<file path="config.mk">
export PLATFORM = asap7
export DESIGN_NAME = register_write_arbiter
export DESIGN_NICKNAME = d
export VERILOG_FILES = /design/src/rtl/register_write_arbiter.sv
export SDC_FILE = /design/constraint.sdc
export NUM_CORES = 1
export LEC_CHECK = 0
export ABC_AREA = 0
export CORE_AREA = 1 1 8.8 9
export CORNER = TC
export DETAILED_ROUTE_END_ITERATION = 6
export DIE_AREA = 0 0 9.8 10
export DONT_BUFFER_PORTS = 1
export HOLD_SLACK_MARGIN = 12.0
export MAX_ROUTING_LAYER = M5
export PLACE_DENSITY_LB_ADDON = 0.08
export SLEW_MARGIN = 20
export SYNTH_ARGS = -nofsm -noshare
export SYNTH_HDL_FRONTEND = slang
export SYNTH_SLANG_ARGS = --single-unit
</file>
<file path="constraint.sdc">
# times in ps, capacitances in fF
create_clock -name clk -period 335 [get_ports clk]
set_input_delay 67 -clock clk [delete_from_list [all_inputs] [get_ports clk]]
set_output_delay 67 -clock clk [all_outputs]
set_load 2 [all_outputs]
</file>
<file path="src/rtl/register_write_arbiter.sv">
// Round-robin write arbiter for one shared holding register: picks a requester,
// replays its data through a LOAD/ACK sequence, and services clear requests.
module register_write_arbiter #(
    parameter int WIDTH     = 8,
    parameter int N_REQ     = 4,
    parameter int CNT_WIDTH = 16,
    localparam int OW       = $clog2(N_REQ)
) (
    input  logic                   clk,
    input  logic                   rst,
    input  logic [N_REQ-1:0]       req,
    input  logic [N_REQ*WIDTH-1:0] req_data,
    input  logic                   clr,
    output logic [N_REQ-1:0]       ack,
    output logic                   reg_load,
    output logic [WIDTH-1:0]       reg_data,
    output logic                   reg_clear,
    output logic                   busy,
    output logic [OW-1:0]          owner,
    output logic [CNT_WIDTH-1:0]   wr_count,
    output logic [1:0]             dbg_state
);

    typedef enum logic [1:0] {
        IDLE  = 2'd0,
        LOAD  = 2'd1,
        ACK   = 2'd2,
        CLEAR = 2'd3
    } state_t;

    state_t               state_q, state_d;
    logic [OW-1:0]        rr_q, rr_d;
    logic [OW-1:0]        owner_q, owner_d;
    logic [WIDTH-1:0]     data_q, data_d;
    logic [CNT_WIDTH-1:0] cnt_q, cnt_d;
    logic [N_REQ-1:0]     ack_q, ack_d;
    logic                 load_q, clear_q, busy_q;

    logic [WIDTH-1:0]     req_word [N_REQ];
    logic                 found;
    logic [OW-1:0]        win;
    logic [OW-1:0]        cand;
    int                   scan_idx;

    always_comb begin
        for (int i = 0; i < N_REQ; i++) begin
            req_word[i] = req_data[i*WIDTH +: WIDTH];
        end
    end

    // Rotating priority scan: first set request at or after rr_q, wrapping.
    always_comb begin
        found    = 1'b0;
        win      = '0;
        cand     = '0;
        scan_idx = 0;
        for (int i = 0; i < N_REQ; i++) begin
            scan_idx = (int'(rr_q) + i) % N_REQ;
            cand     = OW'(scan_idx);
            if (!found && req[cand]) begin
                found = 1'b1;
                win   = cand;
            end
        end
    end

    always_comb begin
        state_d = state_q;
        rr_d    = rr_q;
        owner_d = owner_q;
        data_d  = data_q;
        cnt_d   = cnt_q;
        ack_d   = '0;
        case (state_q)
            IDLE: begin
                if (clr) begin
                    state_d = CLEAR;
                end else if (found) begin
                    data_d  = req_word[win];
                    owner_d = win;
                    state_d = LOAD;
                end
            end
            LOAD:  state_d = ACK;
            ACK: begin
                rr_d    = (int'(owner_q) == N_REQ - 1) ? '0 : owner_q + OW'(1);
                cnt_d   = cnt_q + CNT_WIDTH'(1);
                state_d = IDLE;
            end
            CLEAR: state_d = IDLE;
            default: state_d = IDLE;
        endcase
        // Outputs are decoded from the next state so they are flopped yet line up with it.
        if (state_d == ACK) begin
            ack_d[owner_q] = 1'b1;
        end
    end

    always_ff @(posedge clk or negedge rst) begin
        if (!rst) begin
            state_q <= IDLE;
            rr_q    <= '0;
            owner_q <= '0;
            data_q  <= '0;
            cnt_q   <= '0;
            ack_q   <= '0;
            load_q  <= 1'b0;
            clear_q <= 1'b0;
            busy_q  <= 1'b0;
        end else begin
            state_q <= state_d;
            rr_q    <= rr_d;
            owner_q <= owner_d;
            data_q  <= data_d;
            cnt_q   <= cnt_d;
            ack_q   <= ack_d;
            load_q  <= (state_d == LOAD);
            clear_q <= (state_d == CLEAR);
            busy_q  <= (state_d != IDLE);
        end
    end

    assign ack       = ack_q;
    assign reg_load  = load_q;
    assign reg_data  = data_q;
    assign reg_clear = clear_q;
    assign busy      = busy_q;
    assign owner     = owner_q;
    assign wr_count  = cnt_q;
    assign dbg_state = state_q;

endmodule

</file>
<file path="asap7_excerpts/config.mk">
# Some lines of asap7/config.mk
# The design's config.mk overrides what is set with ?=.
export DONT_USE_CELLS          = *x1p*_ASAP7* *xp*_ASAP7*
export DONT_USE_CELLS          += SDF* ICG*
export IO_PLACER_H             ?= M4
export IO_PLACER_V             ?= M5
export PLACE_DENSITY ?= 0.60
export MIN_ROUTING_LAYER       ?= M2
export MIN_CLK_ROUTING_LAYER   ?= M4
export MAX_ROUTING_LAYER       ?= M7
</file>
<file path="asap7_excerpts/tech.lef">
# Some lines of asap7/lef/asap7_tech_1x_201209.lef
LAYER M2
  TYPE ROUTING ;
  DIRECTION HORIZONTAL ;
  WIDTH 0.018 ;
  PITCH 0.045 0.036 ;
END M2
LAYER M3
  TYPE ROUTING ;
  DIRECTION VERTICAL ;
  PITCH 0.036 ;
  WIDTH 0.018 ;
END M3
LAYER M4
  TYPE ROUTING ;
  DIRECTION HORIZONTAL ;
  PITCH 0.048 ;
  WIDTH 0.024 ;
END M4
LAYER M5
  TYPE ROUTING ;
  DIRECTION VERTICAL ;
  PITCH 0.048 ;
  WIDTH 0.024 ;
END M5
LAYER M6
  TYPE ROUTING ;
  DIRECTION HORIZONTAL ;
  PITCH 0.064 ;
  WIDTH 0.032 ;
END M6
LAYER M7
  TYPE ROUTING ;
  DIRECTION VERTICAL ;
  PITCH 0.064 ;
  WIDTH 0.032 ;
  TYPE ROUTING ;
  DIRECTION VERTICAL ;
END M7
# Some lines of asap7/lef/asap7sc7p5t_28_R_1x_220121a.lef
SITE asap7sc7p5t
  CLASS CORE ;
  SIZE 0.054 BY 0.270 ;
END asap7sc7p5t
</file>
<file path="asap7_excerpts/setRC.tcl">
# Some lines of asap7/setRC.tcl
# Resistance in kohm and capacitance in fF, per um of wire. Final timing uses extracted values instead.
set_layer_rc -layer M2 -resistance 4.62311E-02 -capacitance 1.84542E-01
set_layer_rc -layer M3 -resistance 3.63251E-02 -capacitance 1.53955E-01
set_layer_rc -layer M4 -resistance 2.03083E-02 -capacitance 1.89434E-01
set_layer_rc -layer M5 -resistance 1.93005E-02 -capacitance 1.71593E-01
set_layer_rc -layer M6 -resistance 1.18619E-02 -capacitance 1.76146E-01
set_layer_rc -layer M7 -resistance 1.25311E-02 -capacitance 1.47030E-01
set_wire_rc -signal -resistance 3.23151E-02 -capacitance 1.73323E-01
set_wire_rc -clock -resistance 5.13971E-02 -capacitance 1.44549E-01
</file>
<file path="asap7_excerpts/cells.lib">
/* An excerpt, not the whole library; the values are those that the flow read. Cells: for some kinds
   of gate, the type with the most instances after synthesis (run 1). Some cells of the worst setup
   path after synthesis (run 1) are included. Some of that path's arcs have their delay table, with
   only the index points near the path's slews and loads. Where several tables fit an arc's edges,
   the slowest sets its delay; tables that set no delay on this path are left out. Further tables
   are examples, with their first few index points only. All files have the units and conditions of
   the first. Everything else is left out. */
/* asap7/lib/NLDM/asap7sc7p5t_INVBUF_RVT_TT_nldm_220122.lib.gz */
library (asap7sc7p5t_INVBUF_RVT_TT_nldm_211120) {
  delay_model : table_lookup;
  capacitive_load_unit (1,ff);
  leakage_power_unit : "1pW";
  time_unit : "1ps";
  voltage_unit : "1V";
  input_threshold_pct_fall : 50;
  input_threshold_pct_rise : 50;
  nom_temperature : 25;
  nom_voltage : 0.7;
  output_threshold_pct_fall : 50;
  output_threshold_pct_rise : 50;
  slew_lower_threshold_pct_fall : 10;
  slew_lower_threshold_pct_rise : 10;
  slew_upper_threshold_pct_fall : 90;
  slew_upper_threshold_pct_rise : 90;
  operating_conditions (PVT_0P7V_25C) {
    process : 1;
    temperature : 25;
    voltage : 0.7;
  }
  cell (INVx1_ASAP7_75t_R) {
    area : 0.04374;
    leakage_power () {
      value : 51.1588;
    }
    pin (Y) {
      direction : output;
      function : "!A";
    }
    pin (A) {
      direction : input;
      capacitance : 0.619928;
      rise_capacitance : 0.619928;
      fall_capacitance : 0.619647;
    }
  }
}
/* asap7/lib/NLDM/asap7sc7p5t_OA_RVT_TT_nldm_211120.lib.gz */
library (asap7sc7p5t_OA_RVT_TT_nldm_211120) {
  power_lut_template (power_template_7x7_x1) {
    variable_1 : input_transition_time;
    variable_2 : total_output_net_capacitance;
  }
  cell (OA211x2_ASAP7_75t_R) {
    area : 0.11664;
    leakage_power () {
      value : 158.446;
    }
    pin (Y) {
      direction : output;
      function : "(A1 * B * C) + (A2 * B * C)";
      internal_power () {
        related_pin : "C";
        when : "(!A1 * A2 * B)";
        rise_power (power_template_7x7_x1) {
          index_1 ("5, 10, 20");
          index_2 ("1.44, 2.88, 5.76");
          values ( \
            "0.182451, 0.188444, 0.196101", \
            "0.18054, 0.186668, 0.194851", \
            "0.179179, 0.184837, 0.192528" \
          );
        }
      }
    }
    pin (A1) {
      direction : input;
      capacitance : 0.488092;
      rise_capacitance : 0.483123;
      fall_capacitance : 0.488092;
    }
    pin (A2) {
      direction : input;
      capacitance : 0.516908;
      rise_capacitance : 0.516651;
      fall_capacitance : 0.516908;
    }
    pin (B) {
      direction : input;
      capacitance : 0.393812;
      rise_capacitance : 0.393812;
      fall_capacitance : 0.387549;
    }
    pin (C) {
      direction : input;
      capacitance : 0.404454;
      rise_capacitance : 0.404454;
      fall_capacitance : 0.395856;
    }
  }
}
/* asap7/lib/NLDM/asap7sc7p5t_SEQ_RVT_TT_nldm_220123.lib */
library (asap7sc7p5t_SEQ_RVT_TT_nldm_220123) {
  lu_table_template (delay_template_7x7) {
    variable_1 : input_net_transition;
    variable_2 : total_output_net_capacitance;
  }
  power_lut_template (passive_power_template_7x1) {
    variable_1 : input_transition_time;
  }
  cell (DFFASRHQNx1_ASAP7_75t_R) {
    area : 0.37908;
    leakage_power () {
      value : 288.555;
    }
    pin (QN) {
      direction : output;
      function : "IQN";
      timing () {
        related_pin : "CLK";
        timing_sense : non_unate;
        timing_type : rising_edge;
        cell_fall (delay_template_7x7) {
          index_1 ("5, 10, 20");
          index_2 ("1.44, 2.88, 5.76");
          values ( \
            "58.133, 67.2161, 80.6453", \
            "59.8579, 68.9454, 82.3745", \
            "63.2169, 72.3062, 85.7377" \
          );
        }
      }
    }
    pin (CLK) {
      direction : input;
      capacitance : 0.462899;
      rise_capacitance : 0.462899;
      fall_capacitance : 0.461096;
      internal_power () {
        when : "(!D * !RESETN * !SETN * !QN)";
        rise_power (passive_power_template_7x1) {
          index_1 ("5, 10, 20");
          values ( \
            "0.267014, 0.264108, 0.259228" \
          );
        }
      }
    }
    pin (D) {
      direction : input;
      capacitance : 0.561679;
      rise_capacitance : 0.561679;
      fall_capacitance : 0.558755;
    }
    pin (RESETN) {
      direction : input;
      capacitance : 0.73979;
      rise_capacitance : 0.73979;
      fall_capacitance : 0.737324;
    }
    pin (SETN) {
      direction : input;
      capacitance : 1.07945;
      rise_capacitance : 1.07724;
      fall_capacitance : 1.07945;
    }
    ff (IQN,IQNN) {
      clear : "!SETN";
      clocked_on : "CLK";
      next_state : "!D";
      preset : "!RESETN";
    }
  }
}
/* asap7/lib/NLDM/asap7sc7p5t_SIMPLE_RVT_TT_nldm_211120.lib.gz */
library (asap7sc7p5t_SIMPLE_RVT_TT_nldm_211120) {
  lu_table_template (delay_template_7x7_x1) {
    variable_1 : input_net_transition;
    variable_2 : total_output_net_capacitance;
  }
  cell (NAND2x1_ASAP7_75t_R) {
    area : 0.08748;
    leakage_power () {
      value : 91.2355;
    }
    pin (Y) {
      direction : output;
      function : "(!A) + (!B)";
    }
    pin (A) {
      direction : input;
      capacitance : 0.990183;
      rise_capacitance : 0.990183;
      fall_capacitance : 0.953971;
    }
    pin (B) {
      direction : input;
      capacitance : 0.990331;
      rise_capacitance : 0.988843;
      fall_capacitance : 0.990331;
    }
  }
  cell (OR4x1_ASAP7_75t_R) {
    area : 0.10206;
    leakage_power () {
      value : 88.8269;
    }
    pin (Y) {
      direction : output;
      function : "(A) + (B) + (C) + (D)";
      timing () {
        related_pin : "A";
        timing_sense : positive_unate;
        timing_type : combinational;
        cell_fall (delay_template_7x7_x1) {
          index_1 ("20, 40");
          index_2 ("0.72, 1.44");
          values ( \
            "34.8746, 38.9533", \
            "40.6072, 44.657" \
          );
        }
      }
      timing () {
        related_pin : "D";
        timing_sense : positive_unate;
        timing_type : combinational;
        cell_fall (delay_template_7x7_x1) {
          index_1 ("10, 20");
          index_2 ("1.44, 2.88, 5.76, 11.52");
          values ( \
            "41.7428, 48.3407, 59.393, 79.099", \
            "43.6281, 50.2253, 61.2706, 80.98" \
          );
        }
      }
    }
    pin (A) {
      direction : input;
      capacitance : 0.596175;
      rise_capacitance : 0.596175;
      fall_capacitance : 0.592498;
    }
    pin (B) {
      direction : input;
      capacitance : 0.551855;
      rise_capacitance : 0.541074;
      fall_capacitance : 0.551855;
    }
    pin (C) {
      direction : input;
      capacitance : 0.547777;
      rise_capacitance : 0.537029;
      fall_capacitance : 0.547777;
    }
    pin (D) {
      direction : input;
      capacitance : 0.567232;
      rise_capacitance : 0.554792;
      fall_capacitance : 0.567232;
    }
  }
  cell (OR5x1_ASAP7_75t_R) {
    area : 0.11664;
    pin (Y) {
      direction : output;
      function : "(A) + (B) + (C) + (D) + (E)";
      timing () {
        related_pin : "C";
        timing_sense : positive_unate;
        timing_type : combinational;
        cell_fall (delay_template_7x7_x1) {
          index_1 ("20, 40, 80");
          index_2 ("0.72, 1.44, 2.88, 5.76");
          values ( \
            "46.1618, 50.6988, 57.9767, 69.8347", \
            "50.0224, 54.5835, 61.8386, 73.7033", \
            "56.4011, 61.1034, 68.5777, 80.5696" \
          );
        }
      }
    }
    pin (A) {
      direction : input;
      capacitance : 0.516661;
      rise_capacitance : 0.516661;
      fall_capacitance : 0.515297;
    }
    pin (B) {
      direction : input;
      capacitance : 0.469667;
      rise_capacitance : 0.458156;
      fall_capacitance : 0.469667;
    }
    pin (C) {
      direction : input;
      capacitance : 0.468006;
      rise_capacitance : 0.456165;
      fall_capacitance : 0.468006;
    }
    pin (D) {
      direction : input;
      capacitance : 0.468636;
      rise_capacitance : 0.457041;
      fall_capacitance : 0.468636;
    }
    pin (E) {
      direction : input;
      capacitance : 0.505944;
      rise_capacitance : 0.493509;
      fall_capacitance : 0.505944;
    }
  }
  cell (XNOR2x1_ASAP7_75t_R) {
    area : 0.17496;
    pin (Y) {
      direction : output;
      function : "(A * B) + (!A * !B)";
      timing () {
        related_pin : "B";
        timing_sense : negative_unate;
        timing_type : combinational;
        when : "!A";
        cell_rise (delay_template_7x7_x1) {
          index_1 ("10, 20, 40");
          index_2 ("0.72, 1.44");
          values ( \
            "11.5028, 14.4283", \
            "13.9732, 17.0987", \
            "17.5456, 21.2578" \
          );
        }
      }
    }
    pin (A) {
      direction : input;
      capacitance : 1.51956;
      rise_capacitance : 1.48636;
      fall_capacitance : 1.51956;
    }
    pin (B) {
      direction : input;
      capacitance : 1.51635;
      rise_capacitance : 1.50544;
      fall_capacitance : 1.51635;
    }
  }
}
</file>
### Word-level counts from Yosys, hierarchy flattened

Index checks and enable logic that the tools add are counted.

* logic and storage cells: 67
* bits of input ports: 39
* output and inout bits: 35
* flip-flop bits (word level): 37

* multiplexer cells: 26
* reductions and logical operators: 11
* add/sub/neg operators: 5
* order comparisons: 7
* equal/unequal tests: 7
* bitwise logic cells: 2

Operators by type and width (number)
* $add A16 B1 Y16 const B: 1
* $bmux W8 S2: 1
* $mux W8: 2
* $lt A2 B3 Y1 const B: 5
* $mux W2: 7
* $mux W1: 9
* $bmux W1 S2: 4
* $eq A2 B2 Y1 const B: 4
* $eq A2 B1 Y1 const B: 3
* $pmux W2 S3: 1
* $add A2 B1 Y2 const B: 2
* $add A2 B2 Y2 const B: 2
* $logic_and A1 B1 Y1: 4
* $mux W4: 1
* $ge A3 B3 Y1 const B: 1
* $logic_not A1 Y1: 3
* $not A2 Y3: 1
* $reduce_and A3 Y1: 1
* $demux W1 S2: 1
* $ge A2 B1 Y1 const B: 1
* $logic_not A2 Y1: 1
* $reduce_bool A2 Y1: 1
* $reduce_or A2 Y1: 1
* $not A1 Y1: 1

### Longest topological paths before layout

Gate-level depths: netlist (run 1).

* depth after elaboration: 17
* gate-level depth with buffers: 8
* mapped depth without buffers: 6

### Worst setup path before layout (run 1)

Ideal clock, no wire load.

* path kind: reg-to-reg
* start: register cnt_q[1] (netlist: wr_count[1])
* end: register cnt_q[15] (netlist: wr_count[15])
* buffers on the path: 0
* path slack: 42.1 ps
* data arrival time: 266.7 ps
* stages on the path, launching flop included: 6
* library setup time: 26.2 ps
* required time: 308.8 ps
* period minus slack after synthesis: 292.9 ps
* path through: DFFASRHQNx1 > OR4x1 > OR4x1 > OR5x1 > OR3x1 > XNOR2x1

* word-level cells in the longest chain between the ends: 1

Ends and longest elaborated chain
* from (decl): RTL line 35 `logic [CNT_WIDTH-1:0] cnt_q, cnt_d;`
* from (signal assigned): RTL line 115 `cnt_q <= cnt_d;`
* $add A16 B1 Y16: RTL line 87 `cnt_d = cnt_q + CNT_WIDTH'(1);`

No other way between the ends.
A chain may end at the register's enable or synchronous reset.

### Final worst setup path (run 1)

Same ends and word-level chain as after synthesis.

### Cells and area after synthesis (run 1), for the excerpt's cell types

Instances and area
* INVx1: number 39, area 1.706 µm²
* DFFASRHQNx1: number 37, area 14.026 µm²
* OA211x2: number 32, area 3.732 µm²
* OR4x1: number 14, area 1.429 µm²
* NAND2x1: number 14, area 1.225 µm²
* XNOR2x1: number 1, area 0.175 µm²
* OR5x1: number 1, area 0.117 µm²
* types not in the excerpt (18): number 76, area 8.048 µm²
* total: number 214, area 30.458 µm²

### Worst setup path after synthesis (run 1), arc by arc

Ideal clock, no wire load.

* path kind: reg-to-reg
* clock arrival at the launching flip-flop: 0.0 ps

Arc by arc
* DFFASRHQNx1: pins CLK -> QN, edge in and out rise -> fall, input transition 0.0 ps, load 2.18 fF, arc delay 61.1 ps, arrival at the output 61.1 ps
* OR4x1: pins A -> Y, edge in and out fall -> fall, input transition 33.1 ps, load 1.12 fF, arc delay 40.9 ps, arrival at the output 102.0 ps
* OR4x1: pins D -> Y, edge in and out fall -> fall, input transition 17.1 ps, load 3.91 fF, arc delay 53.6 ps, arrival at the output 155.6 ps
* OR5x1: pins C -> Y, edge in and out fall -> fall, input transition 35.6 ps, load 2.40 fF, arc delay 58.6 ps, arrival at the output 214.2 ps
* OR3x1: pins C -> Y, edge in and out fall -> fall, input transition 28.3 ps, load 2.08 fF, arc delay 39.0 ps, arrival at the output 253.2 ps
* XNOR2x1: pins B -> Y, edge in and out fall -> rise, input transition 21.3 ps, load 0.56 fF, arc delay 13.5 ps, arrival at the output 266.7 ps

* data arrival time: 266.7 ps
* required time: 308.8 ps
* path slack: 42.1 ps

==> reports/summary.txt, run 1 <==
Run status = finished, final reports clean
VDD IR max = 2.46 mV
# port buffers = 0
Most common cell after layout, fill and taps aside = INVx1
Part of the power in the clock network = 12.9%
Die Span X = 9.80 um
Hold Path Class = in2reg
Hpwl dp = 448 um
Synth cell types = 25
Antenna viol nets, final = 0
Yosys warns = 1
Critical path arrival = 339 ps
Worst EP required = 371 ps
RD Place Congestion = 0.599
Row cnt = 29
Final setup viols = 0
Mapped Avg Cell Area = 0.142 um^2
Total gr overflow = 0
Startpoint class of the critical path = flop
Post-synthesis register bit count = 37
Layout Area Growth over Synthesis = 11.8%
Final Util = 56.3%
Routed len/inst = 1.88 um
Tmin final = 303 ps
Max-cap viol count = 0
# IOs = 74
Post-synth ARST share = 100%
Worst slack, placed = 28.5 ps
Tot GR Track Use = 9.69%
First-pass GRT wire length = 917 um
Maximum fanout along the worst path = 6
Slew HR = 48.6%
Comb power frac = 47.7%
Post-CTS Resized = 0
Final hold violations = 0
CTS Buffer Depth = 2
PwrDens = 15500 nW/um^2
Fin crit share = 90.4%
Clock Tree Root = BUFx2
Clock-pin slew of the registers on the worst-case setup and hold paths = 32 ps
Fill cells = 349
Synth top area share = 46.1%
Sw Ratio = 39.9%
Area of the multi-input gates = 14.0 um^2
Dominant cells by area after synthesis = DFFASRHQNx1 46%, OA211x2 12%, XNOR2x2 6.8%
Net count reported at finish = 292
Slew @ Worst Pin = 164 ps
Internal = 0.318 mW
Sw Pwr = 0.211 mW
Cell Area, Synth = 30.5 um^2
Largest net degree at the start of global routing = 38
ANT cells = 0
Final WL = 585 um
Die area = 98.0 um^2
H-Tree Depth = 2
CTS tree = built
Die Ht = 10 um
Vias/cell = 6.53
Sequential area share after synthesis = 46.1%
Synth Instances = 214
Reg power frac = 39.4%
Core area = 60.5 um^2
Initial DRC Count = 59
Initial Util = 50.4%
Critical Path Sink Type = flop
Storage element area = 14.0 um^2
DR pass1 iterations = 4
Clk_skew = 4.87 ps
Number of global-route vias before repair = 1920
Sum Neg Setup Slack = 0 ps
Drt drc = 0
Ratio of cells with drive above 1 in the final layout = 29.6%
Pins Over Slew Limit = 0
CTS sink count = 37
Total power draw = 0.529 mW
Vias = 2032
Fmax = 3.30 GHz
Setup Buffers After CTS = 0
Fin worst setup slack = 32.1 ps
Commonest register cell after synthesis = DFFASRHQNx1
Total CTS buffers = 5
Worst-skew pair later-pin latency = 51 ps
Most frequent cells in the layout = 39 x INVx1, 37 x DFFASRHQNx1, 37 x TIEHIx1
Kind of critical path = reg2reg
Yosys top cell by area = DFFASRHQNx1
RSZ-0062 raised after global routing = false
Leakage = 21.0 nW
==> sequential cells by signal (all words and copies together) (netlist names) <==
name,cells
rr_q,2
reg_clear,1
busy,1
reg_load,1
owner,2
wr_count,16
dbg_state,2
reg_data,8
ack,4
==> stage by stage <==
| stage | instance area [um^2] | cells | hold slack, ps |
|---|---|---|---|
| final | 34.0 | 311 | 18.7 |
| after global routing | 34.0 | 311 | 15.1 |
| after CTS | 34.0 | 311 | 17.0 |
| after detailed placement | 33.3 | 302 | 46.5 |
| after global placement | 33.3 | 302 | 46.4 |
| after floorplan | 32.0 | 250 | 45.8 |
==> worst max-delay path: stages, from the launching register on <==
cell and delay [ps]:
DFFASRHQNx1 73, OR4x1 43, OR4x1 57, OR5x1 61
OR3x1 40, XNOR2x1 14
==> final timing paths <==
path / from / endpoint / slack, ps / depth (start not counted)
setup / recovery: wr_count[1] / wr_count[15] / 32 / 5
hold reg to reg: owner[1] / ack[1] / 71 / 1
min in group asynchronous: rst / wr_count[6] / 38 / 1
hold / removal: clr / dbg_state[1] / 19 / 1
setup reg to reg: wr_count[1] / wr_count[15] / 32 / 5
max in group asynchronous: rst / rr_q[0] / 256 / 1
==> final cells by class <==
type                    instances  area share (%)
flip-flops and latches         37            41.2
inverters                      41            5.35
tie cells                      37            4.75
repair buffers                  4           0.942
clock buffers                   7            1.80
multi-input cells             127            41.0
well taps                      58            4.97
==> per-layer routing <==
metal  wire length (um)  global-route usage [%]  up-vias
M7                    0                       -        -
M6                    0                       -        0
M5                   39                    3.63        0
M4                   70                    4.07       42
M3                  254                    13.5      132
M2                  221                    15.7     1086
M1                    -                       -      772
==> cell families (layout without fill, tap and decap cells) <==
kind of cell | count (synthesis) | in the layout | synth area share [%]
AO/OA/AOI/OAI | 59 | 59 | 21.9
AND/OR/NAND/NOR | 53 | 53 | 16.0
buffers and inverters | 49 | 52 | 7.99
flip-flops | 37 | 37 | 46.1
XOR/XNOR | 15 | 15 | 7.95
other | 1 | 37 | 0.144
==> synthesized netlist by cell type, types with 3 or more instances <==
cell and count:
DFFASRHQNx1 37, OR3x1 5, AND2x2 4, NOR2x1 3, NAND2x1 14, BUFx2 6
OA211x2 32, AND3x1 6, INVx1 39, XNOR2x2 13, OR4x1 14, OR2x2 6
OA21x2 6, AO21x1 13
==> power groups by stage <==
stage               logic, mW  clock network [mW]  registers (mW)
finish                  0.252              0.0681           0.209
global route            0.265              0.0724           0.212
CTS                     0.254              0.0692           0.209
detailed placement      0.250                   0           0.213
global placement        0.250                   0           0.212
floorplan               0.239                   0           0.202
==> repair_timing <==
action                                 4_1_cts  5_1_grt
hold buffers                                 2        0
setup endpoints to repair                    0        0
endpoints found under the hold margin       38        0
Power figures use the tool's default switching activity.
==> inputs of run 2 (changes only) <==
--- a/config.mk
+++ b/config.mk
@@ -6,10 +6,10 @@
 export NUM_CORES = 1
 export LEC_CHECK = 0
 export ABC_AREA = 0
-export CORE_AREA = 1 1 8.8 9
+export CORE_AREA = 1 1 6.9 11.5
 export CORNER = TC
 export DETAILED_ROUTE_END_ITERATION = 6
-export DIE_AREA = 0 0 9.8 10
+export DIE_AREA = 0 0 7.9 12.5
 export DONT_BUFFER_PORTS = 1
 export HOLD_SLACK_MARGIN = 12.0
 export MAX_ROUTING_LAYER = M5
==> constraint.sdc (replaced) <==
# times in ps, capacitances in fF
create_clock -name clk -period 360 [get_ports clk]
set_input_delay 72 -clock clk [delete_from_list [all_inputs] [get_ports clk]]
set_output_delay 72 -clock clk [all_outputs]
set_load 2 [all_outputs]
==> reports/summary.txt, run 2 (synthesis results as in run 1) <==
Run status = finished, final reports clean
Fin crit share = 85.3% (-5.2 points)
Number of global-route vias before repair = 1995 (+3.9%)
Initial Util = 50.9% (+0.53 points)
Layout Area Growth over Synthesis = 13.5%
Reg2reg start = wr_count[1]
Slowest stage delay, CP = 74 ps (about the same)
Total gr overflow = 0 (unchanged)
Leakage = 21.0 nW (about the same)
Maximum fanout along the worst path = 6 (unchanged)
Fill cells = 339 (-2.9%)
Tot GR Track Use = 9.79% (+0.10 points)
Slew @ Worst Pin = 153 ps (-11.3 ps)
Antenna viol nets, final = 0 (unchanged)
Final hold violations = 0 (unchanged)
Slowest cell on the critical path = DFFASRHQNx1
CTS tree = built
Hold Startpoint = clr
Vias/cell = 6.04 (-7.6%)
Routed len/inst = 1.77 um (-5.8%)
Ratio of cells with drive above 1 in the final layout = 29.6% (unchanged)
Clk_skew = 4.34 ps (-0.533 ps)
Hpwl dp = 476 um (+6.0%)
Clock Tree Root = BUFx2
CTS Buffer Depth = 2 (unchanged)
H-Tree Depth = 2 (unchanged)
ANT cells = 0 (unchanged)
Core area = 59.8 um^2 (-1.0%)
Row cnt = 38 (+31%)
Critical path arrival = 342 ps (+3 ps)
Drt drc = 0 (unchanged)
Die area = 98.8 um^2 (+0.77%)
PwrDens = 14400 nW/um^2 (-7.6%)
Sum Neg Setup Slack = 0 ps (unchanged)
RD Place Congestion = 0.591 (-1.3%)
Clock-pin slew of the registers on the worst-case setup and hold paths = 34 ps (about the same)
First-pass GRT wire length = 913 um (-0.44%)
Slew HR = 52.1% (+3.5 points)
Hold Path Class = in2reg
Initial DRC Count = 58 (-1.7%)
Fmax = 3.26 GHz (-1.3%)
Most frequent CP cell = OR4x1
Launch point of the worst path = wr_count[1]
CTS sink count = 37 (unchanged)
CP Buf/Inv Count = 0 (unchanged)
Total CTS buffers = 5 (unchanged)
# port buffers = 0 (unchanged)
Max reg flops = 16 (unchanged)
Final Non-Filler Cells = 329 (+5.8%)
Largest net degree at the start of global routing = 38 (unchanged)
Die Span X = 7.90 um (-19%)
Startpoint class of the critical path = flop
Final WL = 583 um (-0.34%)
VDD IR max = 7.66 mV (+210%)
Placed instance count = 319 (+5.6%)
Net count reported at finish = 291 (-0.34%)
Worst-skew pair later-pin latency = 52 ps (about the same)
Tmin final = 307 ps (+4.00 ps)
Most frequent cells in the layout = 39 x INVx1, 37 x DFFASRHQNx1, 37 x TIEHIx1
Most common cell after layout, fill and taps aside = INVx1
# IOs = 74 (unchanged)
Die Ht = 12.5 um (+25%)
Max-cap viol count = 0 (unchanged)
Final setup viols = 0 (unchanged)
Worst EP required = 395 ps (+24 ps)
Worst path cell trace = OR4x1 -> OR4x1 -> OR5x1 -> OR3x1 -> XNOR2x1
Kind of critical path = reg2reg
Pins Over Slew Limit = 0 (unchanged)
DR pass1 iterations = 4 (unchanged)
Top cell family by delay on the critical path = simple AND/OR/NAND/NOR gates
Vias = 1987 (-2.2%)
Critical Path Sink Type = flop
RSZ-0062 raised after global routing = false
==> run 2: cell types whose count changed in the layout (fill, tap and decap cells not counted) <==
cell / change
INVx3: +2
BUFx10: +1
BUFx2: -1
BUFx3: -1
BUFx8: -1
==> run 2: path summary, 6_finish.rpt <==
path / slack (ps) / depth (start not counted) / endpoint
worst min register to register: 71 / 1 / ack[1]
worst max register to register: 53 / 5 / wr_count[15]
worst max-delay path: 53 / 5 / wr_count[15]
min in group asynchronous: 40 / 1 / wr_count[10]
max in group asynchronous: 284 / 1 / reg_data[6]
worst min-delay path: 22 / 1 / dbg_state[1]
==> run 2: per-stage QoR <==
step | hold WS (ps) | power (mW) | worst slack (ps) | utilization (%) | cell area [um^2]
after global placement | 51.4 | 0.430 | 56.1 | 56.4 | 33.7
final | 22.1 | 0.497 | 53.1 | 57.8 | 34.6
after CTS | 12.7 | 0.501 | 50.5 | 57.7 | 34.5
after floorplan | 50.8 | 0.410 | 67.1 | - | 32.0
after global routing | 16.5 | 0.517 | 41.0 | 57.8 | 34.6
after detailed placement | 51.5 | 0.430 | 50.8 | 56.4 | 33.7
==> run 2: power by group <==
group | leakage [nW] | switching [mW] | internal [mW]
combinational | 14.1 | 0.125 | 0.110
sequential | 6.08 | 0.0340 | 0.158
clock | 0.801 | 0.0408 | 0.0280
==> run 2: area by class of cell <==
type                    count  area, um^2  share of cell area [%]
clock buffers               6       0.569                    1.64
clock inverters             2       0.146                   0.422
inverters                  41        1.82                    5.27
multi-input cells         127        14.0                    40.3
flip-flops and latches     37        14.0                    40.6
well taps                  76        2.22                    6.41
tie cells                  37        1.62                    4.68
repair buffers              3       0.233                   0.675
==> run 2: layer usage <==
layer / global-route usage [%] / wire length [um] / vias to the layer above
M5: 4.08 / 42 / 0
M7: - / 0 / -
M3: 15.8 / 300 / 107
M4: 2.67 / 51 / 41
M6: - / 0 / 0
M2: 14.1 / 188 / 1069
M1: - / - / 770
==> run 2: repair_timing <==
action	4_1_cts	5_1_grt
endpoints found under the hold margin	37	1
setup buffers	0	0
gates resized for setup	0	0
hold buffers	1	1
==> inputs of run 3 (changes only) <==
--- a/config.mk
+++ b/config.mk
@@ -12,7 +12,6 @@
 export DIE_AREA = 0 0 7.9 12.5
 export DONT_BUFFER_PORTS = 1
 export HOLD_SLACK_MARGIN = 12.0
-export MAX_ROUTING_LAYER = M5
 export PLACE_DENSITY_LB_ADDON = 0.08
 export SLEW_MARGIN = 20
 export SYNTH_ARGS = -nofsm -noshare
==> constraint.sdc (replaced) <==
# times in ps, capacitances in fF
create_clock -name clk -period 270 [get_ports clk]
set_input_delay 54 -clock clk [delete_from_list [all_inputs] [get_ports clk]]
set_output_delay 54 -clock clk [all_outputs]
set_load 2 [all_outputs]
==> reports/summary.txt, run 3 (synthesis results as in run 1) <==
Pins Over Slew Limit = 0 (unchanged)
Fmax = 3.59 GHz (+10%)
M3 wire length = 340 um (+13%)
Placed standard-cell area = 35.4 um^2 (+4.9%)
Max-cap viol count = 0 (unchanged)
M2 WL = 179 um (-4.8%)
Vias/cell = 6.12 (+1.4%)
Vias = 2174 (+9.4%)
Clock-pin slew of the registers on the worst-case setup and hold paths = 31 ps (-2 ps)
# port buffers = 0 (unchanged)
Most common cell after layout, fill and taps aside = INVx1
Final hold violations = 0 (unchanged)
Slew HR = 47.2% (-4.9 points)
Final Non-Filler Cells = 355 (+7.9%)
Initial Util = 50.9% (unchanged)
Largest net degree at the start of global routing = 38 (unchanged)
Critical path arrival = 312 ps (-30 ps)
ANT cells = 0 (unchanged)
VDD IR max = 11.5 mV (+50%)
RSZ-0062 raised after global routing = true
Net count reported at finish = 318 (+9.3%)
Tmin final = 279 ps (-28.2 ps)
H-Tree Depth = 2 (unchanged)
Tot GR Track Use = 8.17% (-1.6 points)
Worst EP required = 303 ps (-92 ps)
Max reg flops = 16 (unchanged)
Worst-skew pair later-pin latency = 52 ps (about the same)
RD Place Congestion = 0.580 (-1.8%)
Startpoint class of the critical path = flop
CTS sink count = 37 (unchanged)
CTS tree = built
Number of global-route vias before repair = 2098 (+5.2%)
Hold Crit Depth = 2 (+1)
Routed len/inst = 1.79 um (+0.94%)
Worst slack, placed = -13.5 ps (-64.2 ps)
Final WL = 635 um (+8.9%)
Failing checks = negative setup slack
Hpwl dp = 488 um (+2.6%)
DR pass1 iterations = 4 (unchanged)
Final setup viols = 12 (+12)
Layout Area Growth over Synthesis = 22.2%
Row cnt = 38 (unchanged)
Fin area = 37.2 um^2 (+7.6%)
Leakage = 24.8 nW (+18%)
Initial DRC Count = 63 (+8.6%)
PwrDens = 19400 nW/um^2 (+35%)
Fin worst setup slack = -8.76 ps (-61.8 ps)
Ratio of cells with drive above 1 in the final layout = 36.9% (+7.3 points)
Total CTS buffers = 5 (unchanged)
Die area = 98.8 um^2 (unchanged)
R2r worst-path depth = 5 (unchanged)
Antenna viol nets, final = 0 (unchanged)
Die Span X = 7.90 um (unchanged)
Core area = 59.8 um^2 (unchanged)
Clock Tree Root = BUFx2
Routed wl M4 = 69 um (+35%)
Slew @ Worst Pin = 169 ps (+15.8 ps)
Run status = finished, violations left
Kind of critical path = reg2reg
Hold Path Class = in2reg
Total gr overflow = 0 (unchanged)
CTS Buffer Depth = 2 (unchanged)
Die Ht = 12.5 um (unchanged)
# IOs = 74 (unchanged)
Critical Path Sink Type = flop
Fin crit share = 103% (+18 points)
Placed instance count = 338 (+6.0%)
Maximum fanout along the worst path = 3 (-3)
Most frequent cells in the layout = 39 x INVx1, 37 x DFFASRHQNx1, 37 x TIEHIx1
Drt drc = 0 (unchanged)
Clk_skew = 4.39 ps (+0.0507 ps)
First-pass GRT wire length = 995 um (+9.0%)
Final Util = 62.2% (+4.4 points)
run 3: cell types whose count changed in the layout (fill, tap and decap cells not counted), sizes merged:
cell / previous run / this run
INV: 43 / 41
AOI221: 2 / 3
BUF: 9 / 36
run 3: metrics by stage:
| step | setup TNS, ps | total power, mW | hold WS, ps |
|---|---|---|---|
| 2_1_floorplan | -36.3 | 0.548 | 32.8 |
| 3_3_place_gp | -38.0 | 0.615 | 33.5 |
| 3_5_place_dp | -28.8 | 0.615 | 33.5 |
| 4_1_cts | -32.3 | 0.718 | 16.5 |
| 5_1_grt | -120 | 0.753 | 13.1 |
| 6_report | -43.1 | 0.723 | 19.0 |
run 3: layout make-up:
type	instances	area [um^2]
Clock buffer	7	0.612
Fill cell	344	22.6
Inverter	41	1.82
Multi-Input combinational cell	128	14.3
Sequential cell	37	14.0
Tap cell	76	2.22
Tie cell	37	1.62
Timing Repair Buffer	29	2.62
run 3: power breakdown:
group          switching [mW]  internal [mW]
registers              0.0404          0.211
clock network          0.0488         0.0349
logic                   0.190          0.197
run 3: metal layers:
layer,GRT usage [%],share of wire [%],up-vias
M4,3.76,11,38
M5,4.21,7.1,0
M2,13.9,28,1160
M3,18.0,54,148
M7,0,0,-
M1,-,-,828
M6,0,0,0
run 3: what timing repair did:
item	CTS	global route
setup endpoints to repair	12	14
endpoints found under the hold margin	39	0
hold buffers	2	0
pin swaps	4	21
resized for setup	5	1
setup buffers	4	2
cloned	1	1
run 3: worst paths after layout:
check / startpoint / endpoint / slack, ps
worst max-delay path: wr_count[3] / wr_count[15] / -9
worst min-delay path: clr / reg_clear / 19
worst max register to register: wr_count[3] / wr_count[15] / -9
worst min register to register: owner[1] / ack[0] / 71
max in group asynchronous: rst / busy / 206
min in group asynchronous: rst / wr_count[9] / 20
run 3: worst max-delay path, stage by stage (launching register included):
cell         delay, ps
DFFASRHQNx1         66
OR4x1               45
OR4x1               45
OR5x1               52
OR3x1               38
XNOR2x1             14
